### src/rtl/aes_stream_requester.sv
// Host-side initiator for the AES accelerator stream protocol: frames a request
// (command, key, optional IV, payload) and forwards/length-checks the result stream.
module aes_stream_requester #(
  parameter int AXIS_TDATA_WIDTH = 32,
  parameter int BLK_CNT_WIDTH    = 16
) (
  input  logic                        clk,
  input  logic                        resetn,
  input  logic                        start,
  input  logic [AXIS_TDATA_WIDTH-1:0] cmd_word,
  input  logic [127:0]                key,
  input  logic [127:0]                iv,
  input  logic                        use_iv,
  input  logic [BLK_CNT_WIDTH-1:0]    num_blocks,
  input  logic                        src_tvalid,
  output logic                        src_tready,
  input  logic [AXIS_TDATA_WIDTH-1:0] src_tdata,
  output logic                        m_tvalid,
  input  logic                        m_tready,
  output logic [AXIS_TDATA_WIDTH-1:0] m_tdata,
  output logic [3:0]                  m_tstrb,
  output logic                        m_tlast,
  input  logic                        s_tvalid,
  output logic                        s_tready,
  input  logic [AXIS_TDATA_WIDTH-1:0] s_tdata,
  input  logic                        s_tlast,
  output logic                        dst_tvalid,
  input  logic                        dst_tready,
  output logic [AXIS_TDATA_WIDTH-1:0] dst_tdata,
  output logic                        dst_tlast,
  output logic                        busy,
  output logic                        done,
  output logic                        err_len
);

  localparam int CW = BLK_CNT_WIDTH + 2;

  typedef enum logic [2:0] {IDLE, CMD, KEY, IV, PAYLOAD, WAIT_RX} state_t;

  // Most-significant 32-bit word of a 128-bit value is word 0.
  function automatic logic [31:0] word_of(input logic [127:0] v, input logic [1:0] i);
    case (i)
      2'd0:    word_of = v[127:96];
      2'd1:    word_of = v[95:64];
      2'd2:    word_of = v[63:32];
      default: word_of = v[31:0];
    endcase
  endfunction

  state_t          state;
  logic [1:0]      idx;
  logic [127:0]    key_q;
  logic [127:0]    iv_q;
  logic            use_iv_q;
  logic [CW-1:0]   pay_rem;

  logic            ld;
  logic            start_acc;
  logic            src_fire;

  logic            rx_armed;
  logic            rx_drain;
  logic            rx_done;
  logic [CW-1:0]   rx_cnt;
  logic [CW-1:0]   rx_exp;
  logic            rx_last_word;
  logic            rx_fire;

  // The state names the word to be loaded next, so a phase change costs no bubble.
  assign ld         = !m_tvalid || m_tready;
  assign start_acc  = (state == IDLE) && start;
  assign src_tready = (state == PAYLOAD) && ld && (pay_rem != '0);
  assign src_fire   = src_tvalid && src_tready;
  assign m_tstrb    = 4'hF;

  // NOTE: every register in a clocked block uses <= so all of them see pre-edge values.
  always_ff @(posedge clk or negedge resetn) begin
    if (!resetn) begin
      state    <= IDLE;
      idx      <= '0;
      key_q    <= '0;
      iv_q     <= '0;
      use_iv_q <= 1'b0;
      pay_rem  <= '0;
      m_tvalid <= 1'b0;
      m_tdata  <= '0;
      m_tlast  <= 1'b0;
      busy     <= 1'b0;
      done     <= 1'b0;
    end else begin
      done <= 1'b0;
      case (state)
        IDLE: begin
          if (start) begin
            key_q    <= key;
            iv_q     <= iv;
            use_iv_q <= use_iv;
            pay_rem  <= {num_blocks, 2'b00};
            m_tdata  <= cmd_word;
            m_tvalid <= 1'b1;
            m_tlast  <= 1'b0;
            busy     <= 1'b1;
            state    <= CMD;
          end
        end
        CMD: begin
          if (ld) begin
            m_tdata <= word_of(key_q, 2'd0);
            idx     <= 2'd1;
            state   <= KEY;
          end
        end
        KEY: begin
          if (ld) begin
            m_tdata <= word_of(key_q, idx);
            if (idx == 2'd3) begin
              idx     <= 2'd0;
              m_tlast <= !use_iv_q && (pay_rem == '0);
              if (use_iv_q)           state <= IV;
              else if (pay_rem == '0) state <= WAIT_RX;
              else                    state <= PAYLOAD;
            end else begin
              idx <= idx + 2'd1;
            end
          end
        end
        IV: begin
          if (ld) begin
            m_tdata <= word_of(iv_q, idx);
            if (idx == 2'd3) begin
              idx     <= 2'd0;
              m_tlast <= (pay_rem == '0);
              if (pay_rem == '0) state <= WAIT_RX;
              else               state <= PAYLOAD;
            end else begin
              idx <= idx + 2'd1;
            end
          end
        end
        PAYLOAD: begin
          if (src_fire) begin
            m_tdata  <= src_tdata;
            m_tvalid <= 1'b1;
            m_tlast  <= (pay_rem == CW'(1));
            pay_rem  <= pay_rem - CW'(1);
            if (pay_rem == CW'(1)) state <= WAIT_RX;
          end else if (ld) begin
            // Source gap: the previous word left, nothing new to present.
            m_tvalid <= 1'b0;
            m_tlast  <= 1'b0;
          end
        end
        WAIT_RX: begin
          if (ld) begin
            m_tvalid <= 1'b0;
            m_tlast  <= 1'b0;
            if (rx_done) begin
              done  <= 1'b1;
              busy  <= 1'b0;
              state <= IDLE;
            end
          end
        end
        default: state <= IDLE;
      endcase
    end
  end

  // Result path is pure pass-through while armed; DRAIN swallows the overrun.
  assign rx_last_word = (rx_cnt == rx_exp - CW'(1));
  assign s_tready     = rx_armed ? dst_tready : rx_drain;
  assign dst_tvalid   = rx_armed && s_tvalid;
  assign dst_tdata    = s_tdata;
  assign dst_tlast    = rx_armed && (rx_last_word || s_tlast);
  assign rx_fire      = s_tvalid && s_tready;

  always_ff @(posedge clk or negedge resetn) begin
    if (!resetn) begin
      rx_armed <= 1'b0;
      rx_drain <= 1'b0;
      rx_done  <= 1'b0;
      rx_cnt   <= '0;
      rx_exp   <= '0;
      err_len  <= 1'b0;
    end else if (start_acc) begin
      err_len  <= 1'b0;
      rx_exp   <= {num_blocks, 2'b00};
      rx_cnt   <= '0;
      rx_drain <= 1'b0;
      rx_armed <= (num_blocks != '0);
      rx_done  <= (num_blocks == '0);
    end else if (rx_armed) begin
      if (rx_fire) begin
        if (rx_last_word) begin
          rx_armed <= 1'b0;
          if (s_tlast) begin
            rx_done <= 1'b1;
          end else begin
            err_len  <= 1'b1;
            rx_drain <= 1'b1;
          end
        end else if (s_tlast) begin
          rx_armed <= 1'b0;
          rx_done  <= 1'b1;
          err_len  <= 1'b1;
        end else begin
          rx_cnt <= rx_cnt + CW'(1);
        end
      end
    end else if (rx_drain) begin
      if (rx_fire && s_tlast) begin
        rx_drain <= 1'b0;
        rx_done  <= 1'b1;
      end
    end
  end

endmodule

### config.mk
export PLATFORM = ihp-sg13g2
export DESIGN_NAME = aes_stream_requester
export DESIGN_NICKNAME = d
export VERILOG_FILES = /design/src/rtl/aes_stream_requester.sv
export SDC_FILE = /design/constraint.sdc
export NUM_CORES = 1
export LEC_CHECK = 0
export BUFFER_PORTS_ARGS = -buffer_cell sg13g2_buf_2
export CORE_MARGIN = 17
export CORE_UTILIZATION = 42
export CTS_CLUSTER_DIAMETER = 80
export CTS_CLUSTER_SIZE = 4
export DETAILED_ROUTE_END_ITERATION = 6
export HOLD_SLACK_MARGIN = 0.15
export PLACE_DENSITY_LB_ADDON = 0.2
export SYNTH_ARGS = -nofsm -noshare
export SYNTH_HDL_FRONTEND = slang
export SYNTH_SLANG_ARGS = --single-unit
export TNS_END_PERCENT = 20
### constraint.sdc
create_clock -name clk -period 2.95 [get_ports clk]
set_clock_uncertainty 0.05 [all_clocks]
set_input_delay 0.295 -clock clk [delete_from_list [all_inputs] [get_ports clk]]
set_output_delay 0.295 -clock clk [all_outputs]
set_load 0.01 [all_outputs]
* After elaboration in Yosys (flattened, before gate mapping)
Index checks and enable logic that the tools add are counted. Widths: inputs -> output; s select.
Storage, ports and cells: flip-flop bits (word level) 354, input port bits 377, output and inout bits 77, logic and storage cells 166
Cells by class: add/sub/neg operators 4, equal/unequal tests 28, muxes and demuxes 74, reductions and logical operators 43
Operators by type and width (number):
- $pmux 32 s3 | 2
- $mux 32 | 5
- $pmux 32 s5 | 1
- $mux 18 | 7
- $mux 1 | 39
- $pmux 18 s2 | 1
- $sub 18x1->18 const B | 2
- $mux 3 | 11
- $ne 2x2->1 const B | 10
- $add 18x1->18 const B | 1
- $eq 18x1->1 const B | 1
- $eq 18x18->1 | 1
- $logic_not 18->1 | 1
- $pmux 3 s6 | 1
- $reduce_bool 18->1 | 1
- $logic_not 16->1 | 1
- $reduce_and 4->1 | 4
- $reduce_bool 16->1 | 1
- $reduce_and 6->1 | 2
- $reduce_bool 3->1 | 4
- $reduce_and 10->1 | 1
- $reduce_bool 2->1 | 5
- $reduce_bool 5->1 | 2
- $logic_and 1x1->1 | 9
- 21 further kinds | 36

* Longest topological paths before layout
depth in word-level cells 7, depth in mapped cells 12, gate-level depth less buffers 7

* Worst setup path after synthesis
OpenSTA, ideal clock, no wires.
kind reg-to-output, from reg rx_exp[7], to out dst_tlast, data arrival time 1.411 ns, data required time 2.605 ns, slack 1.194 ns, cell stages (with the launch flop) 12, path buffers 4, cell sequence dfrbpq_1 buf_8 nor4_2 nand4_1 buf_4 or3_1 a221oi_1 and4_1 buf_8 buf_8 nor2_1 nor2b_1
Between the ends: longest elaborated chain between the ends 4
Ends and longest elaborated chain:
- start, declared | RTL line 65 | logic [CW-1:0] rx_exp;
- start signal, assigned | RTL line 187 | rx_exp <= {num_blocks, 2'b00};
- $sub 18x1->18 | RTL line 170 | assign rx_last_word = (rx_cnt == rx_exp - CW'(1));
- $eq 18x18->1 | RTL line 170
- $logic_or 1x1->1 | RTL line 174 | assign dst_tlast = rx_armed && (rx_last_word || s_tlast);
- $logic_and 1x1->1 | RTL line 174
- end, declared | RTL line 30 | output logic dst_tlast,
No other way between the ends.

* Final worst setup path
from reg rx_exp[3], to out dst_tlast
The elaborated chain is that of the path after synthesis.

==> results.yml <==
final_layout:
  final_area_um2: 45600
  fillers: 3656
  final_nets: 2732
  diodes: 0
  area_growth_pct: 39.2
  drive_above_1_share: 0.221
grt:
  grt_max_degree: 17
  first_global_vias: 16293
  track_usage: 0.117
  grt_overflow: 0
  grt_pass1_wl_um: 130000
  antenna_found_initial: 0
floorplan:
  initial_utilization: 0.426
  io_pins: 454
  rows: 73
  die_area_um2: 98200
  die_x_um: 313
  nWellTaps: 0
  dieHeight_um: 313
  core_um2: 77000
worst_setup_path:
  r2r_start: "state[0]$_DFFE_PN0P_"
  cp.arrival_ns: 1.97
  worst-path-max-fanout: 8
  critPathCaptureType: "output pin"
  cp.required_ns: 2.61
  startpoint_type: "flop"
  startpoint: "rx_exp[3]$_DFFE_PN0P_"
  path_class: "flop to output pin"
clock_network:
  postCtsSetupBuffers: 0
  cts_buffer_depth: 3
  h-tree-depth: 4
  cts_buffers: 106
  clock-sinks: 354
  clk_pin_slew_ns: 0.02
  cts-root-buf: "buf_16"
  cts_tree: "built"
  clk_latency_ns: 0.32
timing:
  period_needed_ns: 2.31
  slew_violations: 0
  rsz0062_at_grt: "false"
  finalSetupViolations: 0
  max_freq_ghz: 0.432
  drv_fanout: 1
  fin_tns_setup_ns: 0
  hold_viol_final: 0
  finalCritPeriodShare: 0.784
  timing.slew.headroom: 0.829
  setup_ws_ns: 0.636
  tightest_slew_ns: 0.428
routing:
  vias_per_cell: 6.44
  drt-total-wl_um: 89500
  vias: 15207
  wl_metal3_um: 41300
  wl_metal4_um: 3410
  top_layer: "Metal5"
  drt_iter0_drc: 875
  wl_metal2_um: 44700
  drtAntennaViolNets: 0
  wire_per_inst_um: 37.9
  drt_pass1_iterations: 5
  drc: 0
flow_run:
  maxCapViolations: 0
logic_synthesis:
  ys_types: 35
  yosys_warnings: 1
  syn-cell-area_um2: 32800
  yosysSeqAreaShare: 0.529
  synthCells: 1579
  avgSynthCellArea_um2: 20.7
  synth_seq_cells: 354
min_path:
  holdCritStartpoint: "s_tvalid"
  hold_class: "primary input to flop"
place:
  placed_cell_area_um2: 36000
  port_buffers: 385
  place_hpwl_um: 66600
  pre_cts_slack_ns: 0.637
  gp_congestion: 0.582
pwr:
  power.leakage_nw: 2420
  p_per_area_nw_per_um2: 463
  max-vdd-ir-drop_mv: 6.12
status:
  outcome: "complete, but fails checks"
  violations: "fanout limit"
registers in the layout (all words and copies together) (netlist names), 2 cells and up:
register	count
pay_rem	18
m_tdata	32
idx	2
key_q	128
iv_q	128
rx_cnt	18
state	3
rx_exp	16
cells in the mapped netlist, drive strengths merged:
cell type | n | area (um2)
a21o | 7 | 88.9
a21oi | 77 | 699
a221oi | 34 | 494
a22oi | 56 | 608
and2 | 13 | 118
and3 | 4 | 50.8
and4 | 5 | 72.6
buf | 201 | 1820
dfrbpq | 354 | 17300
inv | 21 | 114
mux2 | 341 | 6190
mux4 | 32 | 1220
nand2 | 103 | 748
nand2b | 17 | 154
nand3 | 24 | 218
nand3b | 9 | 114
nand4 | 10 | 109
nor2 | 57 | 421
nor2b | 11 | 99.8
nor3 | 14 | 142
nor4 | 12 | 163
o21ai | 130 | 1180
or2 | 6 | 54.4
or3 | 21 | 267
or4 | 5 | 72.6
tiehi | 1 | 7.26
xnor2 | 9 | 131
xor2 | 5 | 72.6
cell families after synthesis:
kind of cell | Yosys count | synth area share
mux | 373 | 0.226
flops | 354 | 0.529
simple gates | 311 | 0.0856
compound gates | 304 | 0.0936
buf+inv | 222 | 0.0589
xor+xnor | 14 | 0.00620
other cells | 1 | 0.000222
worst max-delay path, cell delays in order (launching register included):
cell	delay [ns]
dfrbpq_1	0.21
nor3_2	0.25
nand4_1	0.31
or3_1	0.21
a221oi_1	0.16
and4_1	0.29
nor2_1	0.06
nor2b_1	0.06
buf_2	0.09
layout by cell type, fill, tap and decap left out, types with 17 or more instances in the layout:
| cell type | n |
|---|---|
| a21oi_1 | 77 |
| a221oi_1 | 34 |
| a22oi_1 | 56 |
| buf_1 | 191 |
| buf_16 | 113 |
| buf_2 | 400 |
| dfrbpq_1 | 354 |
| dlygate4sd3_1 | 274 |
| inv_1 | 21 |
| mux2_1 | 341 |
| mux4_1 | 32 |
| nand2_1 | 103 |
| nand2b_1 | 17 |
| nand3_1 | 24 |
| nor2_1 | 55 |
| o21ai_1 | 130 |
| or3_1 | 21 |
through the flow:
| stage | utilization | std cells | power [W] | hold WS [ns] |
|---|---|---|---|---|
| finish | 0.593 | 2361 | 0.0211 | 0.207 |
| global route | 0.593 | 2361 | 0.0218 | 0.174 |
| CTS | 0.593 | 2361 | 0.0211 | 0.156 |
| detailed placement | 0.468 | 1973 | 0.0133 | 0.235 |
| global placement | 0.468 | 1973 | 0.0133 | 0.237 |
| floorplan | - | 1582 | 0.0121 | 0.220 |
metal layers:
metal / global-route usage / vias to the layer above
Metal3: 0.195 / 430
Metal5: 0.000454 / -
Metal2: 0.272 / 7231
Metal1: - / 7540
Metal4: 0.00703 / 6
worst paths after layout:
path / slack, ns / cells past startpoint / end
setup / recovery: 0.64 / 8 / dst_tlast
hold / removal: 0.21 / 4 / rx_drain$_DFFE_PN0P_
setup reg to reg: 0.68 / 8 / iv_q[122]$_DFFE_PN0P_
hold reg to reg: 0.25 / 2 / m_tlast$_DFFE_PN0P_
max in group asynchronous: 1.67 / 5 / iv_q[47]$_DFFE_PN0P_
min in group asynchronous: 0.41 / 2 / iv_q[109]$_DFFE_PN0P_
power breakdown:
group	switching, W	internal (W)
logic	0.00176	0.00226
clock network	0.00201	0.00553
registers	0.000693	0.00883
area by class of cell:
type	instances	area [um2]	share of cell area
Tie cell	4	29.0	0.000637
Clock buffer	113	5130	0.112
Timing Repair Buffer	866	9500	0.208
Inverter	21	114	0.00251
Clock inverter	1	7.26	0.000159
Multi-Input combinational cell	1002	13500	0.296
Sequential cell	354	17300	0.380
repair_timing:
action                                 4_1_cts  5_1_grt
setup endpoints to repair                    0        0
resized for setup                            0        0
endpoints found under the hold margin      278        0
hold buffers                               274        0
Power figures use the tool's default switching activity.
